===== config.mk =====
export PLATFORM = ihp-sg13g2
export DESIGN_NAME = bludger_controller
export DESIGN_NICKNAME = d
export VERILOG_FILES = /design/src/rtl/bludger_controller.sv
export SDC_FILE = /design/constraint.sdc
export NUM_CORES = 1
export LEC_CHECK = 0
export BUFFER_PORTS_ARGS = -buffer_cell sg13g2_buf_2
export CORE_UTILIZATION = 40
export CTS_CLUSTER_SIZE = 6
export DETAILED_ROUTE_END_ITERATION = 12
export SLEW_MARGIN = 25
export SYNTH_ARGS = -nofsm -noshare
export SYNTH_HDL_FRONTEND = slang
export SYNTH_SLANG_ARGS = --single-unit

===== constraint.sdc =====
create_clock -name clk -period 14.8 [get_ports clk]
set_clock_uncertainty 0.2 [all_clocks]
set_input_delay 2.96 -clock clk [delete_from_list [all_inputs] [get_ports clk]]
set_output_delay 2.96 -clock clk [all_outputs]
set_load 0.03 [all_outputs]

===== src/rtl/bludger_controller.sv =====
// bludger_controller: bouncing bludger that freezes a player on contact, then escapes with a collision cooldown
module bludger_controller #(
  parameter int BALL_RADIUS        = 10,
  parameter int PLAYER_RADIUS      = 25,
  parameter int INITIAL_X          = 320,
  parameter int INITIAL_Y          = 240,
  parameter int MOVEMENT_FREQUENCY = 200000,
  parameter int LEFT_BOUNDARY      = 0,
  parameter int RIGHT_BOUNDARY     = 639,
  parameter int TOP_BOUNDARY       = 0,
  parameter int BOT_BOUNDARY       = 479,
  parameter int COOLDOWN_TICKS     = 50
) (
  input  logic       clk,
  input  logic       rst_n,
  input  logic [9:0] player_x,
  input  logic [9:0] player_y,
  input  logic       clean_bludge,
  output logic [9:0] ball_x,
  output logic [9:0] ball_y,
  output logic       bludged,
  output logic [3:0] hit_count
);
  localparam int TW = $clog2(MOVEMENT_FREQUENCY);
  localparam int CW = $clog2(COOLDOWN_TICKS + 1);
  localparam logic [9:0] X_MIN = 10'(LEFT_BOUNDARY + BALL_RADIUS);
  localparam logic [9:0] X_MAX = 10'(RIGHT_BOUNDARY - BALL_RADIUS);
  localparam logic [9:0] Y_MIN = 10'(TOP_BOUNDARY + BALL_RADIUS);
  localparam logic [9:0] Y_MAX = 10'(BOT_BOUNDARY - BALL_RADIUS);
  localparam logic [21:0] HIT_D2 = 22'((BALL_RADIUS + PLAYER_RADIUS) * (BALL_RADIUS + PLAYER_RADIUS));
  typedef enum logic [1:0] {ROAM = 2'd0, HIT = 2'd1, ESCAPE = 2'd2} state_t;
  state_t state, state_nx;
  logic [TW-1:0] tick_cnt, tick_cnt_nx;
  logic [CW-1:0] cool_cnt, cool_cnt_nx;
  logic [9:0] ball_x_nx, ball_y_nx, dx, dy;
  logic [21:0] dist2;
  logic [3:0] hit_count_nx;
  logic dir_x, dir_y, dir_x_nx, dir_y_nx, bludged_nx;
  logic tick, collide, move, edge_x, edge_y;
  // 22-bit sum of squares cannot overflow for 10-bit deltas
  always_comb begin
    dx = ball_x >= player_x ? ball_x - player_x : player_x - ball_x;
    dy = ball_y >= player_y ? ball_y - player_y : player_y - ball_y;
    dist2 = 22'(dx) * 22'(dx) + 22'(dy) * 22'(dy);
    collide = dist2 < HIT_D2;
    tick = state != HIT && tick_cnt == TW'(MOVEMENT_FREQUENCY - 1);
  end
  always_comb begin
    state_nx = state;
    bludged_nx = bludged;
    hit_count_nx = hit_count;
    cool_cnt_nx = cool_cnt;
    dir_x_nx = dir_x;
    dir_y_nx = dir_y;
    ball_x_nx = ball_x;
    ball_y_nx = ball_y;
    move = 1'b0;
    edge_x = dir_x ? ball_x >= X_MAX : ball_x <= X_MIN;
    edge_y = dir_y ? ball_y >= Y_MAX : ball_y <= Y_MIN;
    case (state)
      ROAM: begin
        state_nx = collide ? HIT : ROAM;
        bludged_nx = collide;
        hit_count_nx = collide && hit_count != 4'd15 ? hit_count + 4'd1 : hit_count;
        move = tick && !collide;
      end
      HIT: begin
        state_nx = clean_bludge ? ESCAPE : HIT;
        bludged_nx = !clean_bludge;
        dir_x_nx = clean_bludge ? ~dir_x : dir_x;
        dir_y_nx = clean_bludge ? ~dir_y : dir_y;
        cool_cnt_nx = '0;
      end
      ESCAPE: begin
        move = tick;
        state_nx = tick && cool_cnt == CW'(COOLDOWN_TICKS - 1) ? ROAM : ESCAPE;
        cool_cnt_nx = !tick ? cool_cnt : state_nx == ROAM ? '0 : cool_cnt + CW'(1);
      end
      default: state_nx = ROAM;
    endcase
    if (move) begin
      dir_x_nx = edge_x ? ~dir_x : dir_x;
      dir_y_nx = edge_y ? ~dir_y : dir_y;
      ball_x_nx = edge_x ? ball_x : dir_x ? ball_x + 10'd1 : ball_x - 10'd1;
      ball_y_nx = edge_y ? ball_y : dir_y ? ball_y + 10'd1 : ball_y - 10'd1;
    end
    tick_cnt_nx = state == HIT || state_nx == HIT || tick ? '0 : tick_cnt + TW'(1);
  end
  always_ff @(posedge clk or negedge rst_n) begin
    if (!rst_n) begin
      state <= ROAM;
      ball_x <= 10'(INITIAL_X);
      ball_y <= 10'(INITIAL_Y);
      dir_x <= 1'b1;
      dir_y <= 1'b1;
      bludged <= 1'b0;
      hit_count <= '0;
      tick_cnt <= '0;
      cool_cnt <= '0;
    end else begin
      state <= state_nx;
      ball_x <= ball_x_nx;
      ball_y <= ball_y_nx;
      dir_x <= dir_x_nx;
      dir_y <= dir_y_nx;
      bludged <= bludged_nx;
      hit_count <= hit_count_nx;
      tick_cnt <= tick_cnt_nx;
      cool_cnt <= cool_cnt_nx;
    end
  end
endmodule


# == After elaboration in Yosys (flattened, before gate mapping) ==
# Cells that the tools add are included.
# word_totals
reg_bits,53
latchBits,0
ramBits,0
rom_bits,0
input_bits,23
output_inout_bits,25
word_cells,88
memories,0
# classes
addsub,12
mul,2
n_div,0
n_lt_le_gt_ge,7
n_eq_ne,10
shifts,0
muxes,24
n_bitwise,4
reduce_logical,20
# op_table
op,n
10-bit by 10-bit multiplier with 20-bit output,2
10-bit two-way mux,4
10-bit subtractor,4
20-bit by 20-bit adder with 21-bit output,1
"21-bit by 11-bit less-than comparator with 1-bit output, second input constant",1
"10-bit by 1-bit adder with 10-bit output, second input constant",2
10-bit greater-or-equal comparator,2
"10-bit by 4-bit less-or-equal comparator with 1-bit output, second input constant",2
"10-bit by 1-bit subtractor with 10-bit output, second input constant",2
"18-bit by 1-bit adder with 18-bit output, second input constant",1
"18-bit == test, second input constant",1
18-bit two-way mux,1
6-bit two-way mux,2
6-bit case mux with 2 select lines,1
1-bit two-way mux,11
"10-bit greater-or-equal comparator, second input constant",1
"10-bit by 9-bit greater-or-equal comparator with 1-bit output, second input constant",1
2-bit AND reduction,4
2-bit nonzero test,4
"6-bit by 1-bit adder with 6-bit output, second input constant",1
"6-bit == test, second input constant",1
"2-bit by 1-bit inequality test with 1-bit output, second input constant",3
2-bit case mux with 3 select lines,1
3-bit AND reduction,2
other kinds (12),24

# == Depth between registers and ports, before layout ==
# Gate-level depths: netlist of run 1.
# depth
depth_word,11
mapped_depth,44
ltp_nobuf,28

# == Worst setup path after synthesis of run 1 ==
# Ideal clock, no wire load.
# synth_timing
kind,input port to flip-flop
startpoint,input player_x[4]
endpoint,register hit_count[1]
setup_time_ns,0.118
arrival_time_ns,7.548
setup_slack_ns,6.934
cell_stages,39
n_path_buf,11
path_cell_list,buf_4 nand2b_1 buf_4 a21o_1 buf_1 and4_1 buf_8 nand3_1 buf_4 a221oi_1 buf_4 xnor2_1 buf_4 nand2_2 xnor2_1 mux2_1 nor4_2 o21ai_1 [... 3 more ...] xor2_1 xnor2_1 xor2_1 xnor2_1 buf_4 xnor2_1 xnor2_1 and4_1 buf_2 nor2_1 a21oi_1 nand4_1 or4_1 a221oi_1 buf_8 buf_16 nand3_1 mux2_1
# synth_between
elab_chain_len,7
# synth_rtl
element,line_no,source
from (decl),16,"input logic [9:0] player_x,"
10-bit subtractor or 10-bit greater-or-equal comparator (tied branches),42,dx = ball_x >= player_x ? ball_x - player_x : player_x - ball_x;
10-bit two-way mux *,42,
10-bit by 10-bit multiplier with 20-bit output *,44,dist2 = 22'(dx) * 22'(dx) + 22'(dy) * 22'(dy);
20-bit by 20-bit adder with 21-bit output *,44,
21-bit by 11-bit less-than comparator with 1-bit output *,45,collide = dist2 < HIT_D2;
1-bit logical AND *,64,hit_count_nx = collide && hit_count != 4'd15 ? hit_count + 4'd1 : hit_count;
2-bit AND reduction (no line) *,--,
to (signal assigned),107,hit_count <= hit_count_nx;
to (decl),22,output logic [3:0] hit_count
# Mark *: on every way between the ends. The rest lies on a longest branch, timed or not.
# A chain may end at the register's enable or synchronous reset.

# == Worst setup path after layout of run 1 ==
# layout_timing
startpoint,input player_x[8]
endpoint,register ball_y[9]
# layout_between
elab_chain_len,9
# layout_rtl
element,line_no,source
10-bit subtractor or 10-bit greater-or-equal comparator (tied branches),42,
10-bit two-way mux *,42,
10-bit by 10-bit multiplier with 20-bit output *,44,
20-bit by 20-bit adder with 21-bit output *,44,
21-bit by 11-bit less-than comparator with 1-bit output *,45,
1-bit zero test *,65,move = tick && !collide;
1-bit logical AND *,65,
1-bit case mux with 2 select lines *,60,case (state)
2-bit AND reduction (no line) *,--,
to (signal assigned),93,ball_y <= 10'(INITIAL_Y);
to (signal assigned),103,ball_y <= ball_y_nx;
to (decl),20,"output logic [9:0] ball_y,"
# Marks and branches as above.

==> flow_metrics.tcl, run 1 <==
set metrics [dict create \
    numCtsBuffers 9 \
    hpwl_um 58200 \
    r2r_cells 33 \
    grt_pass1_wl_um 108000 \
    root_buffer "buf_8" \
    drv_fanout 0 \
    yosys-top-cells-count "o21ai_1, nor2_1, nand2_1" \
    htreeDepth 3 \
    insertion_delay_ps 210 \
    ys_ff_latch 53 \
    grt_max_degree 9 \
    port_buffers 47 \
    cp_common_cell "xnor2_1" \
    cts_hold_repair.buffers 0 \
    slowest_stage "a221oi_1" \
    finalSetupTns_ps 0 \
    ys_seq_area_share_pct 8.95 \
    outcome "completed" \
    drc 0 \
    rsz0062_at_grt "false" \
    max_stage_delay_ps 730 \
    drv_slew 0 \
    syn-mean-instance-area_sq_um 11.0 \
    clock_path_buffers 2 \
    vias 18600 \
    initial_utilization_pct 40.8 \
    syn_inst 2642 \
    overflow 0 \
    postCtsSetupRepairBufs 0 \
    coreArea_sq_um 71100 \
    tritoncts "built" \
    hold_viol 0 \
    synthTopCellsByArea "xnor2_1, dfrbpq_1, o21ai_1" \
    wirelength_um 69100 \
    fillers 4772 \
    io_pins 48 \
    fmax_mhz 102 \
    crit_type "in -> reg" \
    rrSetupSlack_ps 7470 \
    clkTransAtPathRegs_ps 20 \
    reg2reg_from "ball_x[6]" \
    wl_per_cell_um 27.8 \
    yosys_warnings 1 \
    ys_types 40 \
    setup_viol 0 \
    multi_input_area_sq_um 22500 \
    cts.sinks 53 \
    nNetsFinal 2510 \
    drt_iter0_markers 1661 \
    num_rows 70 \
    period_minus_slack_ps 9820 \
    worstSetupEndpointType "register" \
    syn_nets 2665 \
    start_kind "input pin" \
    syn-cell-area_sq_um 29000 \
    tightestPinTransition_ps 907 \
    timing.rr.end "ball_y[9]" \
    min_period_over_period_pct 66.4 \
    arrival_ps 9710 \
    maxSlewHeadroom_pct 63.8 \
    fp.dieH_um 304 \
    synth_top_area_share_pct 11.4 \
    die-area_sq_um 92600 \
    min-delay-start "tick_cnt[0]" \
    hold_path.class "reg -> reg" \
    min_to "tick_cnt[0]" \
    ant_nets 0 \
    finalHoldWorstSlack_ps 95.8 \
    grt.total_usage_pct 9.36 \
    die_w_um 304 \
    antenna_cells 0 \
    synth_largest_area_cell "xnor2_1" \
    antenna_found_initial 0 \
    hold_depth 1 \
    tapCellCount 0 \
    synth.most_common_cell "o21ai_1" \
    viasPerCell 7.46 \
    grt_pass1_vias 17000 \
    worstPathRequired_ps 14680 \
    ys.flop_type "dfrbpq_1" \
    place_congestion 0.548 \
    register_area_sq_um 2600 \
    cts-resized-gates 0 \
    cp_max_fo 8 \
    area_delta_synth_final_pct -5.70 \
    firstDrtPassIters 5 \
    drive_above_1_share_pct 3.58 \
    maxCapViolations 0 \
]
-- metrics by stage --
stage	area (sq um)	worst slack (ps)	instances	util [%]
global route	27400	4340	2488	38.5
floorplan	29000	6930	2642	-
finish	27400	4980	2488	38.5
detailed placement	27000	4860	2476	37.9
global placement	27000	5040	2476	37.9
CTS	27400	5070	2488	38.5
-- cells in the final DEF (no fill, tap or decap), types with 12 or more instances in the layout --
master    instances
buf_2            47
buf_1           151
a22oi_1          66
nand3_1         114
nor3_1          106
nand3b_1         12
nand4_1          64
nand2_1         232
or4_1            18
nor2_1          248
nor4_1           60
or3_1            17
nand2b_1         62
dfrbpq_1         53
xnor2_1         228
and3_1           17
a21oi_1         190
mux2_1           51
and4_1           22
and2_1           59
inv_1            62
o21ai_1         257
or2_1            54
a221oi_1         88
nor2b_1          33
xor2_1           62
a21o_1           71
-- critical path, delay by kind of cell --
kind                   cells  cell delay (ps)
AO/OA/AOI/OAI             10             2340
AND/OR/NAND/NOR            9             1660
buffers and inverters      7             1260
XOR/XNOR                   8             1490
-- cells by family after synthesis --
kind of cell	share of synthesized area [%]
and+or+nand+nor	35.2
AOI/OAI and AO/OA	24.4
buffers and inverters	13.5
xor gates and xnor gates	14.5
muxes	3.45
DFF	8.95
-- layer usage --
metal	wire length (um)	GRT usage, %	share of wire, %	vias to the layer above
Metal1	-	-	-	8888
Metal2	34200	24.1	49	8668
Metal3	29000	13.8	42	994
Metal4	5840	0.647	8.5	6
Metal5	40	0	0.058	-
-- layout make-up --
cell class,instances,area share [%]
inverter,61,1.23
timing repair buffer,198,5.56
sequential,53,9.49
clock buffer,9,1.41
multi-input combinational,2164,82.2
clock inverter,3,0.0597
-- state kept, by name (all words and copies together), names as in the netlist --
signal     count
dir_x          1
dir_y          1
ball_y        10
hit_count      4
bludged        1
state          2
tick_cnt      18
cool_cnt       6
ball_x        10
-- how the worst max path moves through the flow --
stage                         to   startpoint  depth (start not counted)  slack (ps)
global route           ball_y[9]  player_y[3]                         34        4340
detailed placement     ball_y[9]  player_x[8]                         34        4860
floorplan           hit_count[1]  player_x[4]                         39        6930
CTS                 tick_cnt[12]  player_x[8]                         34        5070
global placement       ball_y[8]  player_y[3]                         34        5040
finish                 ball_y[9]  player_x[8]                         34        4980
Power of run 1 is left out: the tool's default activity adds up to more than one toggle a clock period on the data nets, which glitch-free logic cannot reach.
==> run 2: changes to the inputs <==
Settings changed: ABC_AREA from default to 1.
Clock period 14.8 ns to 8.65 ns, I/O delays scaled along.
==> run 2 against run 1 <==
Synthesized cell count shrank 19%. Critical path depth increased by 20. Die area down 22%. Non-clock buffer count is 122 lower. Critical endpoint is now ball_y[2].
==> flow_metrics.tcl, run 2 <==
set metrics [dict create \
    outcome "completed" \
    num_rows 61 \
    p_per_area_nw_per_um2 159 \
    place_congestion 0.491 \
    maxCapViolations 0 \
    hold_viol 0 \
    postCtsSetupRepairBufs 0 \
    start_kind "input pin" \
    finalSetupTns_ps 0 \
    ys_types 36 \
    hpwl_um 37500 \
    maxSlewHeadroom_pct 79.6 \
    placed_area_sq_um 21200 \
    firstDrtPassIters 4 \
    min-delay-start "tick_cnt[0]" \
    area_delta_synth_final_pct -2.33 \
    route.metal4.wl_um 1570 \
    viasPerCell 5.82 \
    die-area_sq_um 72500 \
    grt_pass1_vias 12000 \
    synth_top_area_share_pct 13.3 \
    numCtsBuffers 9 \
    overflow 0 \
    ys.flop_type "dfrbpq_1" \
    tightestPinTransition_ps 512 \
    tritoncts "built" \
    ant_nets 0 \
    slowest_stage "nand3_1" \
    largest_register "tick_cnt" \
    wl_per_cell_um 20.0 \
    ys_ff_latch 53 \
    vdd_drop_max_mv 18.8 \
    p_leak_nw 2080 \
    min_period_over_period_pct 88.5 \
    metal2_length_um 23300 \
    die_w_um 269 \
    worstPathRequired_ps 8500 \
    synthTopCellsByArea "nand2_1, dfrbpq_1, nand3_1" \
    fp.dieH_um 269 \
    setup_viol 0 \
    cts-resized-gates 0 \
    syn-mean-instance-area_sq_um 10.3 \
    drv_slew 0 \
    grt_pass1_wl_um 69500 \
    nNetsFinal 2163 \
    rrSetupSlack_ps 2290 \
    grt.total_usage_pct 7.64 \
    hold_path.class "reg -> reg" \
    pre_cts_ws_ps 847 \
    vias 12500 \
    worstSetupEndpointType "register" \
    drive_above_1_share_pct 16.2 \
    htreeDepth 3 \
    dp_cells 2129 \
    antenna_found_initial 0 \
    rsz0062_at_grt "false" \
    syn_inst 2128 \
    drc 0 \
    port_buffers 47 \
    crit_buf_inv 6 \
    hold_depth 1 \
    final_cells 2141 \
    synth.most_common_cell "nand2_1" \
    final_common_cell "nand2_1" \
    synth_largest_area_cell "nand2_1" \
    cts_hold_repair.buffers 0 \
    grt_max_degree 9 \
    largest_reg_flops 18 \
    setup_ws_ps 998 \
    initial_utilization_pct 40.7 \
    cts.sinks 53 \
    root_buffer "buf_8" \
    arrival_ps 7500 \
    antenna_cells 0 \
    syn_nets 2151 \
    coreArea_sq_um 53900 \
    max_stage_delay_ps 370 \
    layout_common_cells "nand2_1, inv_1, nand3_1" \
    wirelength_um 42900 \
    yosys-top-cells-count "nand2_1, nand3_1, inv_1" \
    postLayoutCellArea_sq_um 21400 \
    min_to "tick_cnt[0]" \
    clkTransAtPathRegs_ps 30 \
    r2r_cells 49 \
    crit_type "in -> reg" \
    timing.rr.end "ball_y[2]" \
    period_minus_slack_ps 7650 \
    reg2reg_from "ball_x[6]" \
    cp_common_cell "nand2_1" \
    cp_max_fo 8 \
    syn-cell-area_sq_um 22000 \
    ys_seq_area_share_pct 11.8 \
    dr_wl_metal3_um 18000 \
    fmax_mhz 131 \
    io_pins 48 \
    reg.largest.list "tick_cnt: 18 flops, ball_x: 10 flops, ball_y: 10 flops" \
    drv_fanout 0 \
    tapCellCount 0 \
    insertion_delay_ps 170 \
    clock_path_buffers 2 \
    yosys_warnings 1 \
    drt_iter0_markers 607 \
    total_power_w 0.00342 \
    crit_family "simple AND/OR/NAND/NOR gates" \
]
==> run 2: kinds of logic after synthesis <==
kind of cell | after synthesis | synth area share [%]
buffers and inverters | 394 | 15.1
AO/OA/AOI/OAI | 221 | 10.1
XOR/XNOR | 212 | 14.0
AND/OR/NAND/NOR | 1248 | 49.0
flip-flops | 53 | 11.8
==> run 2: area by class of cell <==
class / instances / area, sq um
clock inverter: 3 / 16.3
timing repair buffer: 76 / 637
fill: 3678 / 32500
inverter: 319 / 1930
clock buffer: 9 / 212
sequential: 53 / 2600
multi-input combinational: 1681 / 16100
==> run 2: worst max path at each step <==
stage | endpoint | cells past startpoint | startpoint
floorplan | ball_y[5] | 46 | player_y[3]
global placement | ball_y[2] | 57 | player_x[3]
detailed placement | ball_y[2] | 59 | player_x[3]
CTS | ball_y[2] | 56 | player_x[3]
global route | ball_y[2] | 54 | player_x[3]
finish | ball_y[2] | 54 | player_x[2]
==> run 2: through the flow <==
| stage | hold WS, ps | util, % |
|---|---|---|
| after floorplan | 44.7 | - |
| after global routing | 99.6 | 39.8 |
| after CTS | 71.4 | 39.8 |
| after global placement | 64.5 | 39.4 |
| final | 70.3 | 39.8 |
| after detailed placement | 62.2 | 39.4 |
==> run 2: power breakdown <==
part | switching, W | total (W) | internal, W
clock network | 0.0000588 | 0.000138 | 0.0000777
registers | 0.0000168 | 0.000390 | 0.000373
logic | 0.00181 | 0.00289 | 0.00108
==> run 2: layer usage <==
| metal | vias to the layer above | track usage (%) | part of all wire (%) |
|---|---|---|---|
| Metal1 | 6688 | - | - |
| Metal4 | 0 | 0.0178 | 3.7 |
| Metal2 | 5513 | 19.7 | 54 |
| Metal3 | 261 | 11.6 | 42 |
| Metal5 | - | 0 | 0 |
(Power assumes the default switching activity.)
==> run 3: changes to the inputs <==
Clock period 8.65 ns to 9.1 ns, I/O delays scaled along.
==> run 3 against run 2 <==
Sequential share of layout area did not move. Die area did not move. Via count barely moved. Register-to-register slack improved by 540 ps. Non-clock buffer count did not move. Count of clock-buffer cells in the layout did not move. Combinational power fell by 5%. Flip-flop and latch count did not move. Highest routed layer is now Metal5. First-iteration DRC count rose by 3.8%. Routed wire length fell by 0.23%. Power fell by 4.8%. Critical path depth rose by 3.
==> flow_metrics.tcl, run 3 (same netlist as run 2, synthesis figures left out) <==
set metrics [dict create \
    register_area_sq_um 2600 \
    cts.sinks 53 \
    wl_per_cell_um 20.0 \
    setup_ws_ps 1460 \
    cts_hold_repair.buffers 0 \
    root_buffer "buf_8" \
    placed_area_sq_um 21200 \
    metal2_usage_pct 19.7 \
    fmax_mhz 131 \
    largest_register "tick_cnt" \
    coreArea_sq_um 53900 \
    firstDrtPassIters 5 \
    dp_cells 2129 \
    hold_viol 0 \
    nNetsFinal 2163 \
    insertion_delay_ps 170 \
    worstPathRequired_ps 8950 \
    tritoncts "built" \
    reg.largest.list "tick_cnt: 18 flops, ball_x: 10 flops, ball_y: 10 flops" \
    maxSlewHeadroom_pct 79.2 \
    slowest_stage "nand3_1" \
    cts-resized-gates 0 \
    numCtsBuffers 9 \
    place_congestion 0.491 \
    fp.dieH_um 269 \
    tightestPinTransition_ps 522 \
    rsz0062_at_grt "false" \
    fillers 3688 \
    p_int_w 0.00146 \
    swShare_pct 55.2 \
    grt_pass1_vias 12000 \
    finalSetupTns_ps 0 \
    vias 12500 \
    grt_max_degree 9 \
    drive_above_1_share_pct 16.2 \
    area_delta_synth_final_pct -2.33 \
    tapCellCount 0 \
    crit_buf_inv 6 \
    setup_viol 0 \
    largest_reg_flops 18 \
    viasPerCell 5.82 \
    p_clk_share_pct 4.0 \
    postLayoutCellArea_sq_um 21400 \
    drc 0 \
    cp_max_fo 8 \
    seq_power_share_pct 11.4 \
    layout_common_cells "nand2_1, inv_1, nand3_1" \
    postCtsSetupRepairBufs 0 \
    crit_type "in -> reg" \
    cp_common_cell "nand2_2" \
    initial_utilization_pct 40.7 \
    io_pins 48 \
    arrival_ps 7490 \
    die-area_sq_um 72500 \
    p_leak_nw 2080 \
    antenna_cells 0 \
    period_minus_slack_ps 7640 \
    antenna_found_initial 0 \
    clock_path_buffers 2 \
    use_metal4_pct 0.00593 \
    p_per_area_nw_per_um2 152 \
    grt.total_usage_pct 7.67 \
    worstSetupEndpointType "register" \
    power.switching_w 0.00180 \
    drv_slew 0 \
    min_period_over_period_pct 84.0 \
    hpwl_um 37300 \
    start_kind "input pin" \
    vdd_drop_max_mv 19.6 \
    drt_iter0_markers 630 \
    die_w_um 269 \
    hold_path.class "reg -> reg" \
    crit_family "simple AND/OR/NAND/NOR gates" \
    drv_fanout 0 \
    cp_num_cells 57 \
    num_rows 61 \
    clkTransAtPathRegs_ps 30 \
    pre_cts_ws_ps 1240 \
    hold_depth 1 \
    grt.busiest_layer "Metal2" \
    comb_power_share_pct 84.6 \
    grt_pass1_wl_um 69600 \
    final_cells 2141 \
    wirelength_um 42800 \
    overflow 0 \
    multi_input_area_sq_um 16100 \
    globalRoutemetal3Util_pct 11.7 \
    r2r_cells 52 \
    htreeDepth 3 \
    final_common_cell "nand2_1" \
    ant_nets 0 \
    maxCapViolations 0 \
    port_buffers 47 \
    max_stage_delay_ps 370 \
    outcome "completed" \
]
==> run 3: cell counts in the layout (fill, tap and decap cells not counted) <==
Identical to the previous run, type by type.
==> run 3: metal layers <==
layer | vias up | wire length (um)
Metal5 | - | 14
Metal4 | 4 | 1790
Metal3 | 305 | 18000
Metal2 | 5446 | 23000
Metal1 | 6695 | -
==> run 3: path summary, 6_finish.rpt <==
check,endpoint,slack (ps),from
min reg2reg,tick_cnt[0],70,tick_cnt[0]
max in group asynchronous,ball_y[1],6350,rst_n
max reg2reg,ball_y[2],2830,ball_x[6]
max,ball_y[2],1460,player_x[3]
min in group asynchronous,ball_x[2],1650,rst_n
min,tick_cnt[0],70,tick_cnt[0]
==> run 3: power by group through the flow <==
stage          registers [W]  logic, W  clock network, W
3_5_place_dp        0.000374   0.00273                 0
2_1_floorplan       0.000369   0.00230                 0
3_3_place_gp        0.000373   0.00265                 0
5_1_grt             0.000374   0.00309          0.000140
4_1_cts             0.000371   0.00274          0.000133
6_report            0.000371   0.00275          0.000131
==> run 3: final cells by class <==
cell class,instances,share of cell area [%]
Sequential cell,53,12.1
Clock buffer,9,0.990
Multi-Input combinational cell,1681,74.9
Inverter,319,8.99
Clock inverter,3,0.0761
Timing Repair Buffer,76,2.97
==> run 3: stage by stage <==
stage	hold WS (ps)	utilization, %	total power (W)
floorplan	44.7	-	0.00267
global placement	64.5	39.4	0.00303
detailed placement	62.3	39.4	0.00310
CTS	71.5	39.8	0.00325
global route	96.7	39.8	0.00360
finish	69.0	39.8	0.00325
==> run 3: worst reg2reg max path, delay by kind of cell, from the launching register on <==
family	cells	stage delay, ps
simple gates	40	4070
xor+xnor	5	900
compound gates	2	120
flops	1	300
buf+inv	5	560
